$ cat config.mk
export PLATFORM = ihp-sg13g2
export DESIGN_NAME = puf_sig_reader
export DESIGN_NICKNAME = d
export VERILOG_FILES = /design/src/rtl/puf_pkg.sv /design/src/rtl/popcount_w.sv /design/src/rtl/puf_sig_reader.sv
export SDC_FILE = /design/constraint.sdc
export NUM_CORES = 1
export LEC_CHECK = 0
export ABC_AREA = 1
export BUFFER_PORTS_ARGS = -buffer_cell sg13g2_buf_2
export CAP_MARGIN = 10
export CORE_MARGIN = 18
export CORE_UTILIZATION = 25
export DETAILED_ROUTE_END_ITERATION = 7
export HOLD_SLACK_MARGIN = 0.02
export MAX_ROUTING_LAYER = Metal4
export PLACE_DENSITY = 0.46
export SLEW_MARGIN = 10
export SYNTH_ARGS = -nofsm -noshare
export SYNTH_HDL_FRONTEND = slang
export SYNTH_SLANG_ARGS = --single-unit
$ cat constraint.sdc
create_clock -name clk -period 2.9 [get_ports clk]
set_input_delay 0.58 -clock clk [delete_from_list [all_inputs] [get_ports clk]]
set_output_delay 0.58 -clock clk [all_outputs]
set_load 0.005 [all_outputs]
$ cat src/rtl/puf_pkg.sv
// Shared PUF definitions: signature geometry and the read/compare FSM states.
// Also consumed by ro_puf_ctrl.
package puf_pkg;

  localparam int PUF_NUM_WORDS = 32;
  localparam int PUF_WORD_W    = 8;
  localparam int PUF_HD_W      = 9;

  typedef enum logic [1:0] {
    IDLE  = 2'd0,
    READ  = 2'd1,
    DRAIN = 2'd2,
    DONE  = 2'd3
  } puf_state_e;

endpackage

$ cat src/rtl/popcount_w.sv
// Combinational population count of one signature word.
module popcount_w #(
  parameter int W = 8
) (
  input  logic [W-1:0]       word,
  output logic [$clog2(W):0] count
);

  localparam int PW = $clog2(W) + 1;

  always_comb begin
    count = '0;
    for (int i = 0; i < W; i++) begin
      count = count + PW'(word[i]);
    end
  end

endmodule

$ cat src/rtl/puf_sig_reader.sv
// Streams the PUF signature RAM against the golden ROM and reports the
// Hamming distance plus a threshold match once per start request.
module puf_sig_reader
  import puf_pkg::*;
#(
  parameter int NUM_WORDS = PUF_NUM_WORDS,
  parameter int WORD_W    = PUF_WORD_W,
  parameter int RD_LAT    = 1,
  parameter int HD_W      = PUF_HD_W
) (
  input  logic                         clk,
  input  logic                         rst,
  input  logic                         start,
  input  logic [HD_W-1:0]              thresh,
  output logic [$clog2(NUM_WORDS)-1:0] rd_addr,
  output logic                         rd_en,
  input  logic [WORD_W-1:0]            sig_q,
  input  logic [WORD_W-1:0]            gold_q,
  output logic                         busy,
  output logic                         done,
  output logic [HD_W-1:0]              hd,
  output logic                         match
);

  localparam int AW = $clog2(NUM_WORDS);
  localparam int PW = $clog2(WORD_W) + 1;

  puf_state_e state, state_nx;

  logic [AW-1:0]     addr_q;
  logic [1:0]        drain_q;
  logic [RD_LAT-1:0] pipe_q;
  logic [HD_W-1:0]   acc_q;
  logic [HD_W-1:0]   acc_nx;
  logic [HD_W-1:0]   thr_q;
  logic [HD_W-1:0]   hd_q;
  logic              match_q;
  logic [PW-1:0]     pc;
  logic              last_addr;
  logic              drain_end;
  logic              accept;

  popcount_w #(.W(WORD_W)) u_pc (
    .word  (sig_q ^ gold_q),
    .count (pc)
  );

  assign last_addr = (addr_q == AW'(NUM_WORDS - 1));
  assign drain_end = (drain_q == 2'(RD_LAT - 1));
  assign accept    = (state == IDLE) && start;
  assign acc_nx    = pipe_q[RD_LAT-1] ? acc_q + HD_W'(pc) : acc_q;

  assign rd_addr = addr_q;
  assign hd      = hd_q;
  assign match   = match_q;

  always_ff @(posedge clk or posedge rst) begin
    if (rst) state <= IDLE;
    else     state <= state_nx;
  end

  always_comb begin
    state_nx = state;
    rd_en    = 1'b0;
    busy     = 1'b0;
    done     = 1'b0;
    unique case (state)
      IDLE: begin
        if (start) state_nx = READ;
      end
      READ: begin
        rd_en = 1'b1;
        busy  = 1'b1;
        if (last_addr) state_nx = DRAIN;
      end
      DRAIN: begin
        busy = 1'b1;
        if (drain_end) state_nx = DONE;
      end
      DONE: begin
        done     = 1'b1;
        state_nx = IDLE;
      end
      default: state_nx = IDLE;
    endcase
  end

  // Results are captured on entry to DONE so they are valid with done.
  always_ff @(posedge clk or posedge rst) begin
    if (rst) begin
      addr_q  <= '0;
      drain_q <= '0;
      pipe_q  <= '0;
      acc_q   <= '0;
      thr_q   <= '0;
      hd_q    <= '0;
      match_q <= 1'b0;
    end else begin
      pipe_q[0] <= rd_en;
      for (int i = 1; i < RD_LAT; i++) begin
        pipe_q[i] <= pipe_q[i-1];
      end
      acc_q <= accept ? '0 : acc_nx;
      if (accept) begin
        addr_q <= '0;
        thr_q  <= thresh;
      end else if (state == READ && !last_addr) begin
        addr_q <= addr_q + AW'(1);
      end
      drain_q <= (state == DRAIN) ? drain_q + 2'd1 : 2'd0;
      if (state_nx == DONE && state != DONE) begin
        hd_q    <= acc_nx;
        match_q <= (acc_nx <= thr_q);
      end
    end
  end

endmodule
==> key figures, run 1 <==
Final layout
  – # diodes: 0
  – Fill count: roughly 1100
  – Non-filler instance count after layout: between 300 and 400
  – Area added between synthesis and finish: 19.6%
  – Share of cells above drive strength 1: 0.206
  – NumNets Final: around 400

Clock network
  – Clock-pin slew on the worst setup and hold paths: roughly 0.040 ns
  – CTS tree: built
  – Skew-Pair Late Insertion Delay: 0.23 ns
  – Cts bufs inserted: 9
  – H-tree depth: 3
  – CTS max path bufs: 2
  – Sink Count: 38
  – Clock Tree Root: buf_4

Pwr
  – Sw Share: 0.303
  – Combinational Power Share: 0.368
  – Switch Pwr: 643 uW
  – Leakage: roughly 690 nW
  – PwrDens: ~450 nW/um2
  – Clock power frac: 0.110
  – Internal power: approximately 1.5 mW
  – VDD IR max: approximately 3400 uV
  – Power consumption: ~2.1 mW
  – Flop pwr share: 0.522

Global route
  – Total congestion overflow: 0
  – Total Routing Usage GR: 0.0571
  – First-pass GRT wire length: ~12000 um
  – Antenna violations before repair: 0
  – Vias in the first global route: 2065
  – Largest net degree at the start of global routing: 9

Critical path
  – Crit end category: flip-flop
  – Crit-path max FO: 3
  – Worst EP arrival: 2.81 ns
  – Critical path class: in2reg
  – Critical Path RT: approximately 3 ns
  – Startpoint types: input pin

Floorplanning
  – Die H: between 150 and 200 um
  – Initial core utilization: 0.254
  – Die Wd: roughly 160 um
  – Row cnt: 33
  – Core area: 15600 um2
  – Die area: between 20000 and 30000 um2
  – Tap cells: 0
  – I/O pin count: between 40 and 50

Placement
  – Cell Count Post-Placement: around 340
  – Gpl congestion: approximately 0.65
  – Port bufs: 45
  – Post-DP HPWL: 5900 um

Detailed routing
  – Drt total wl: between 7000 and 8000 um
  – Drt via density: between 5 and 6
  – ANT nets after route: 0
  – DRT iter0 DRCs: 64
  – DR WL Metal3: ~3300 um
  – DR vias: 1935
  – Drt first pass iters: 4
  – Residual DRC count: 0
  – WL Metal2: about 4000 um
  – DR WL/cell: slightly above 20 um
  – Wire length on Metal4: around 90 um

STA
  – Fin Clk Skew: 0.00499 ns
  – Final Cycle Share: 0.931
  – Worst-Margin Slew: ~0.37 ns
  – Max-fanout violation count: 0
  – Crit path time final: between 2 and 3 ns
  – Fin. max-slew vios: 0
  – F_max: 370 MHz
  – Final hold vios: 0
  – Unrepaired setup endpoints after global routing: true
  – Slew headroom: 0.852
  – TNS Setup: 0 ns
  – Setup Viol. Count Final: 0

Logic synthesis
  – Largest cells by area after synthesis: dfrbpq_1 47%, nand2_1 9.7%, nor2_1 7.0%, a21oi_1 6.2%, inv_1 5.8%
  – Mapped Nets: roughly 320
  – Number of distinct library cells after synthesis: 21
  – Mapped Cells: 287
  – Seq/Total Area, Yosys: 0.470
  – Mapped Avg Cell Area: 13.8 um2
  – Post-synthesis cell area: 3960 um2
  – Synthesis-stage register bit count: 38
  – Synth Warn #: 1
  – Yosys top cell area share: 0.470
  – Largest area contributor in the netlist: dfrbpq_1

Outcome
  – Status: finished, final reports clean

Min path
  – HP Class: reg2reg

Job
  – Max Cap Viol: 0
-- final cells by class --
cell class	count	area (um2)	area share
Sequential cell	38	1860	0.393
Clock buffer	9	131	0.0276
Multi-Input combinational cell	201	1850	0.391
Timing Repair Buffer	71	648	0.137
Inverter	43	236	0.0498
Clock inverter	2	10.9	0.00230
-- cells in the mapped netlist, drive strengths merged --
| library cell | n |
|---|---|
| a21oi | 32 |
| and2 | 2 |
| buf | 5 |
| dfrbpq | 38 |
| inv | 43 |
| mux2 | 2 |
| nand2 | 60 |
| nand2b | 2 |
| nand3 | 23 |
| nand4 | 3 |
| nor2 | 39 |
| nor2b | 8 |
| nor3 | 6 |
| o21ai | 5 |
| xnor2 | 8 |
| xor2 | 11 |
-- flip-flops by register name, summed over array words and instances, names as in the netlist --
| signal | cells |
|---|---|
| pipe_q | 1 |
| drain_q | 2 |
| hd | 9 |
| rd_addr | 5 |
| state | 2 |
| acc_q | 9 |
| match | 1 |
| thr_q | 9 |
-- cell usage in the layout, fill, tap and decap left out, drive strengths merged, types with 3 or more instances in the layout --
cell / count
nand4: 3
buf: 80
inv: 45
nor2: 39
dfrbpq: 38
nor3: 6
a21oi: 32
xnor2: 8
nand3: 23
xor2: 11
nor2b: 8
nand2: 60
o21ai: 5
-- final timing paths --
path                         endpoint  cells past startpoint        from  slack, ns
setup / recovery                match                     26    sig_q[1]       0.20
hold / removal             drain_q[0]                      1  drain_q[0]       0.29
setup reg to reg                match                     16    acc_q[1]       1.41
hold reg to reg            drain_q[0]                      1  drain_q[0]       0.29
max in group asynchronous    thr_q[2]                      4         rst       1.71
min in group asynchronous  rd_addr[4]                      2         rst       0.65
-- cells by family (layout without fill, tap and decap cells) --
kind of cell,after synthesis,after routing,synth area share
xor gates and xnor gates,19,19,0.0696
buffers and inverters,48,125,0.0687
DFF,38,38,0.470
and+or+nand+nor,143,143,0.291
AOI/OAI and AO/OA,37,37,0.0916
muxes,2,2,0.00916
-- power groups by stage --
stage	combinational, mW	sequential, mW	clock (mW)
after floorplan	0.523	1.09	0
after CTS	0.765	1.11	0.245
after global routing	0.914	1.13	0.266
final	0.780	1.11	0.234
after detailed placement	0.763	1.12	0
after global placement	0.756	1.12	0
-- worst max-delay path, cell delays in order --
cell and delay (ns):
buf_2 0.07, xor2_1 0.13, nand2_1 0.09, nand3_1 0.09, nand2_2 0.08, nand2_1 0.04
nand3_1 0.14, nand3_1 0.09, nand3_1 0.12, a21oi_2 0.12, xnor2_1 0.15, nand2_2 0.07
a21oi_2 0.07, o21ai_1 0.17, nand2_2 0.09, nand2_2 0.05, nand3_1 0.15, buf_1 0.12
nand2_1 0.06, nand2_2 0.05, a21oi_1 0.07, nand2_1 0.06, nand2_1 0.04, nand2_1 0.06
nand2_2 0.04, a21oi_2 0.04
-- metal layers --
| metal | vias to the layer above | share of wire | GRT usage |
|---|---|---|---|
| Metal5 | - | 0 | - |
| Metal2 | 824 | 0.54 | 0.102 |
| Metal3 | 21 | 0.45 | 0.0664 |
| Metal1 | 1090 | - | - |
| Metal4 | 0 | 0.012 | 0 |
-- repair_timing --
item | 4_1_cts | 5_1_grt
endpoints found under the setup margin | 0 | 1
setup buffers | 0 | 10
gates resized for setup | 0 | 9
hold buffers | 0 | 0
-- stage by stage --
step	hold WS (ns)	utilization	setup WS (ns)	area, um2
2_1_floorplan	0.260	-	0.299	3960
3_3_place_gp	0.275	0.285	0.0340	4450
3_5_place_dp	0.280	0.285	-0.0263	4450
4_1_cts	0.294	0.294	0.204	4590
5_1_grt	0.308	0.303	-0.0504	4740
6_report	0.293	0.303	0.199	4740
Power figures use the tool's default switching activity.
==> run 2, diff against run 1 <==
--- a/config.mk
+++ b/config.mk
@@ -13,7 +13,7 @@
 export DETAILED_ROUTE_END_ITERATION = 7
 export HOLD_SLACK_MARGIN = 0.02
 export MAX_ROUTING_LAYER = Metal4
-export PLACE_DENSITY = 0.46
+export PLACE_DENSITY = 0.5
 export SLEW_MARGIN = 10
 export SYNTH_ARGS = -nofsm -noshare
 export SYNTH_HDL_FRONTEND = slang
==> run 2 against run 1 <==
  * Worst hold slack got worse by 0.0018 ns
  * Largest cell class unchanged
  * Register-to-register slack got worse by 0.02 ns
  * Sequential power about the same
  * Clock power about the same
  * Setup slack got worse by 0.037 ns
  * Clock skew about the same
  * Wire length decreased by 0.27%
  * Clock-buffer cell count unchanged
  * Critical endpoint unchanged
  * First-iteration DRC count increased by 58%
==> key figures, run 2 (same netlist as run 1, synthesis figures left out) <==
Critical path
  – Startpoint types: input pin
  – Critical R2R Capture: match
  – Worst EP arrival: 2.84 ns
  – Crit end category: flip-flop
  – Flop-to-flop setup slack: 1.39 ns
  – Critical Path RT: ~3 ns
  – R2R depth: 14
  – Crit-path max FO: 4
  – Reg2reg start: acc_q[0]
  – Critical path class: in2reg

Final layout
  – NumNets Final: just under 400
  – Share of cells above drive strength 1: 0.209
  – Post-route cell area: slightly below 5000 um2
  – Area added between synthesis and finish: 21.9%
  – Fill count: around 1100
  – Most common cell after layout, fill and taps aside: nand2_1
  – Commonest cells after routing, fill and taps aside: 50 x nand2_1, 44 x inv_1, 41 x buf_2
  – # diodes: 0
  – Post-Route Utilization: 0.309

Placement
  – Port bufs: 45
  – Post-DP HPWL: between 5000 and 6000 um
  – Post-Place Setup Slack: -0.0583 ns
  – Gpl congestion: 0.614
  – Placed cell areas: about 4400 um2

Floorplanning
  – Core area: ~16000 um2
  – Tap cells: 0
  – I/O pin count: 46
  – Initial core utilization: 0.254
  – Die H: about 160 um
  – Die Wd: between 150 and 200 um
  – Die area: 26200 um2
  – Row cnt: 33

Clock network
  – H-tree depth: 3
  – CTS Hold Bufs: 0
  – Cts bufs inserted: 9
  – Skew-Pair Late Insertion Delay: roughly 0.22 ns
  – Clock Tree Root: buf_4
  – CTS tree: built
  – Sink Count: 38
  – Clock-pin slew on the worst setup and hold paths: 0.04 ns
  – CTS max path bufs: 2

Outcome
  – Status: finished, final reports clean

Pwr
  – VDD IR max: 3070 uV
  – Leakage: between 600 and 700 nW
  – PwrDens: 443 nW/um2

Detailed routing
  – Drt total wl: around 7300 um
  – Drt via density: 5.37
  – DRT iter0 DRCs: 101
  – Residual DRC count: 0
  – DR WL/cell: 19.9 um
  – ANT nets after route: 0
  – DR vias: roughly 2000
  – Drt first pass iters: 4

Global route
  – Antenna violations before repair: 0
  – Vias in the first global route: approximately 2100
  – Total Routing Usage GR: 0.0560
  – Largest net degree at the start of global routing: 9
  – First-pass GRT wire length: roughly 12000 um
  – Total congestion overflow: 0

STA
  – Final hold vios: 0
  – Smallest setup slack after layout: around 0.16 ns
  – Unrepaired setup endpoints after global routing: true
  – Crit path time final: about 2.7 ns
  – TNS Setup: 0 ns
  – Slew headroom: 0.860
  – Max-fanout violation count: 0
  – Final Cycle Share: 0.944
  – Setup Viol. Count Final: 0
  – Fin. max-slew vios: 0
  – Hold WS: 0.291 ns
  – Worst-Margin Slew: 0.352 ns
  – Fin Clk Skew: approximately 0.0053 ns
  – F_max: 365 MHz

Min path
  – HP Class: reg2reg
  – Hold Path Cell Cnt: 1
  – Hold endpoint: drain_q[0]
  – Worst min-delay path startpoint: drain_q[0]

Job
  – Max Cap Viol: 0
## run 2: report_power, final
part	total, mW	switching, mW	internal, mW
clock network	0.233	0.116	0.116
registers	1.10	0.0912	1.01
logic	0.803	0.443	0.361
## run 2: timing repair
item                       CTS  global route
setup endpoints to repair    0             3
resized for setup            0            12
setup buffers                0            16
## run 2: worst max path at each step
| stage | cells after the start | endpoint | from | slack (ns) |
|---|---|---|---|---|
| 3_5_place_dp | 24 | match | sig_q[2] | -0.06 |
| 2_1_floorplan | 24 | match | sig_q[2] | 0.30 |
| 6_report | 27 | match | gold_q[2] | 0.16 |
| 4_1_cts | 24 | match | sig_q[2] | 0.17 |
| 5_1_grt | 25 | match | sig_q[0] | -0.05 |
| 3_3_place_gp | 25 | match | sig_q[2] | 0.03 |
## run 2: layout make-up
class,count,area (um2),share of cell area
clock buffers,9,131,0.0270
flip-flops and latches,38,1860,0.385
multi-input cells,201,1860,0.384
clock inverters,2,10.9,0.00225
inverters,43,236,0.0488
repair buffers,76,737,0.152
## run 2: critical path, cell delays in order
cell     delay [ns]
buf_16         0.06
xor2_1         0.12
inv_1          0.06
nand3_1        0.14
nand2_2        0.07
nand2_2        0.05
buf_1          0.08
nand2_1        0.04
nand2_1        0.06
a21oi_2        0.08
xnor2_1        0.11
inv_1          0.09
xnor2_1        0.16
nand2_2        0.06
a21oi_2        0.07
o21ai_1        0.18
nand2_2        0.09
nand2_2        0.05
nand3_1        0.07
buf_4          0.10
nor2_2         0.06
nand3_1        0.12
nand2_1        0.07
nand2_2        0.07
a21oi_2        0.08
nand2_2        0.05
a21oi_2        0.05
## run 2: routing by layer
metal / track usage / routed length [um]
Metal2: 0.110 / 4250
Metal3: 0.0577 / 3010
Metal4: 0 / 76
Metal5: - / 0
## run 2: per-stage QoR
stage                     instances  power (mW)
final                           369        2.14
after global routing            369        2.32
after CTS                       353        2.12
after floorplan                 287        1.62
after detailed placement        342        1.88
after global placement          342        1.87
==> run 3, diff against run 2 <==
==> constraint.sdc (replaced) <==
create_clock -name clk -period 3.5 [get_ports clk]
set_input_delay 0.7 -clock clk [delete_from_list [all_inputs] [get_ports clk]]
set_output_delay 0.7 -clock clk [all_outputs]
set_load 0.005 [all_outputs]
==> run 3 against run 2 <==
  * Non-clock buffer count decreased by 21
  * Final area down 5.9%
  * Setup slack gained 0.51 ns
  * Clock power down 16%
  * Combinational power is 25% lower
  * Core utilization fell by 1.8 points
  * Critical endpoint unchanged
  * Largest cell class unchanged
  * Largest power group unchanged
==> key figures, run 3 (same netlist as run 1, synthesis figures left out) <==
Floorplanning
  – Core area: roughly 16000 um2
  – Die Wd: between 150 and 200 um
  – Tap cells: 0
  – Row cnt: 33
  – Initial core utilization: 0.254
  – Die area: roughly 26000 um2
  – I/O pin count: 46
  – Die H: approximately 160 um

Global route
  – Antenna violations before repair: 0
  – Largest net degree at the start of global routing: 9
  – Total Routing Usage GR: 0.0559
  – Total congestion overflow: 0
  – Vias in the first global route: approximately 2000
  – First-pass GRT wire length: 11900 um

Detailed routing
  – DR vias: between 1500 and 2000
  – Drt via density: 5.38
  – DRT iter0 DRCs: 80
  – ANT nets after route: 0
  – Drt total wl: roughly 7000 um
  – Residual DRC count: 0
  – Drt first pass iters: 4
  – DR WL/cell: around 21 um

Clock network
  – CTS Hold Bufs: 0
  – H-tree depth: 3
  – Skew-Pair Late Insertion Delay: approximately 0.23 ns
  – CTS tree: built
  – # Post-CTS Setup Buffers: 0
  – Cts bufs inserted: 9
  – Clock Tree Root: buf_4
  – Sink Count: 38
  – Clock-pin slew on the worst setup and hold paths: 0.04 ns
  – Post_cts resized: 0
  – CTS max path bufs: 2

Final layout
  – Area added between synthesis and finish: 14.8%
  – # diodes: 0
  – Share of cells above drive strength 1: 0.198
  – Area of the multi-input gates: ~1800 um2
  – Most common cell after layout, fill and taps aside: nand2_1
  – Commonest cells after routing, fill and taps aside: 53 x nand2_1, 45 x buf_2, 44 x inv_1
  – Reg area: between 1500 and 2000 um2
  – Fill count: approximately 1100
  – Post-route cell area: roughly 4500 um2
  – NumNets Final: 376

STA
  – Fin. max-slew vios: 0
  – Fin Clk Skew: roughly 0.0053 ns
  – Slew headroom: 0.858
  – Setup Viol. Count Final: 0
  – Final hold vios: 0
  – TNS Setup: 0 ns
  – Final Cycle Share: 0.809
  – Crit path time final: ~2.8 ns
  – Unrepaired setup endpoints after global routing: false
  – Worst-Margin Slew: between 0.3 and 0.4 ns
  – Max-fanout violation count: 0
  – F_max: about 350 MHz

Placement
  – Placed cell areas: between 4000 and 5000 um2
  – Port bufs: 45
  – Gpl congestion: roughly 0.61
  – Post-DP HPWL: around 5900 um

Pwr
  – Sw Share: 0.301
  – Combinational Power Share: 0.352
  – Leakage: a little over 700 nW
  – VDD IR max: slightly above 6000 uV
  – Internal power: between 1 and 1.5 mW
  – PwrDens: 376 nW/um2
  – Switch Pwr: around 520 uW
  – Clock power frac: 0.114
  – Flop pwr share: 0.534

Critical path
  – CP most frequent cell: nand2_2
  – Slowest-stage cell, CP: o21ai_1
  – Crit end category: flip-flop
  – Startpoint types: input pin
  – Slowest stage delay, CP: roughly 0.17 ns
  – Crit-path max FO: 4
  – Critical Path RT: between 3 and 4 ns
  – Crit path max-delay family: simple AND/OR/NAND/NOR gates
  – Worst EP arrival: 2.94 ns
  – Buffers & Inverters on Critical Path: 2
  – Critical path class: in2reg

Min path
  – HP Class: reg2reg

Outcome
  – Status: finished, final reports clean

Job
  – Max Cap Viol: 0
[run 3: cell count changes in the layout (fill, tap and decap cells not counted), sizes merged]
cell,change
buf,-21
[run 3: power groups by stage]
stage | combinational (mW) | clock [mW] | sequential [mW]
global placement | 0.608 | 0 | 0.923
global route | 0.708 | 0.221 | 0.931
floorplan | 0.434 | 0 | 0.906
finish | 0.602 | 0.196 | 0.914
detailed placement | 0.613 | 0 | 0.925
CTS | 0.618 | 0.201 | 0.917
[run 3: layout make-up]
cell class,count,share of cell area
Sequential cell,38,0.409
Multi-Input combinational cell,201,0.402
Timing Repair Buffer,55,0.106
Inverter,43,0.0519
Clock buffer,9,0.0287
Clock inverter,2,0.00239
[run 3: worst register-to-register path, delay by kind of cell (launching register included)]
family	cells	stage delay [ns]
AOI/OAI and AO/OA	4	0.39
buffers and inverters	1	0.05
and+or+nand+nor	8	0.79
DFF	1	0.19
[run 3: worst paths after layout]
path	cells after the start	to	slack [ns]	startpoint
setup reg to reg	13	match	1.97	acc_q[0]
min in group asynchronous	2	thr_q[6]	0.78	rst
hold / removal	1	drain_q[0]	0.29	drain_q[0]
max in group asynchronous	5	thr_q[2]	1.94	rst
setup / recovery	25	match	0.67	sig_q[0]
hold reg to reg	1	drain_q[0]	0.29	drain_q[0]
[run 3: per-stage QoR]
stage | worst slack (ns) | std cells | power [mW] | util | hold WS, ns
detailed placement | 0.411 | 337 | 1.54 | 0.282 | 0.283
global placement | 0.476 | 337 | 1.53 | 0.282 | 0.276
floorplan | 0.779 | 287 | 1.34 | - | 0.260
CTS | 0.648 | 348 | 1.74 | 0.291 | 0.294
global route | 0.253 | 348 | 1.86 | 0.291 | 0.315
finish | 0.667 | 348 | 1.71 | 0.291 | 0.291
[run 3: layer usage]
metal	routed length [um]	vias to the layer above	track usage
Metal5	0	-	-
Metal4	53	0	0
Metal3	2870	14	0.0569
Metal2	4270	804	0.110
Metal1	-	1053	-
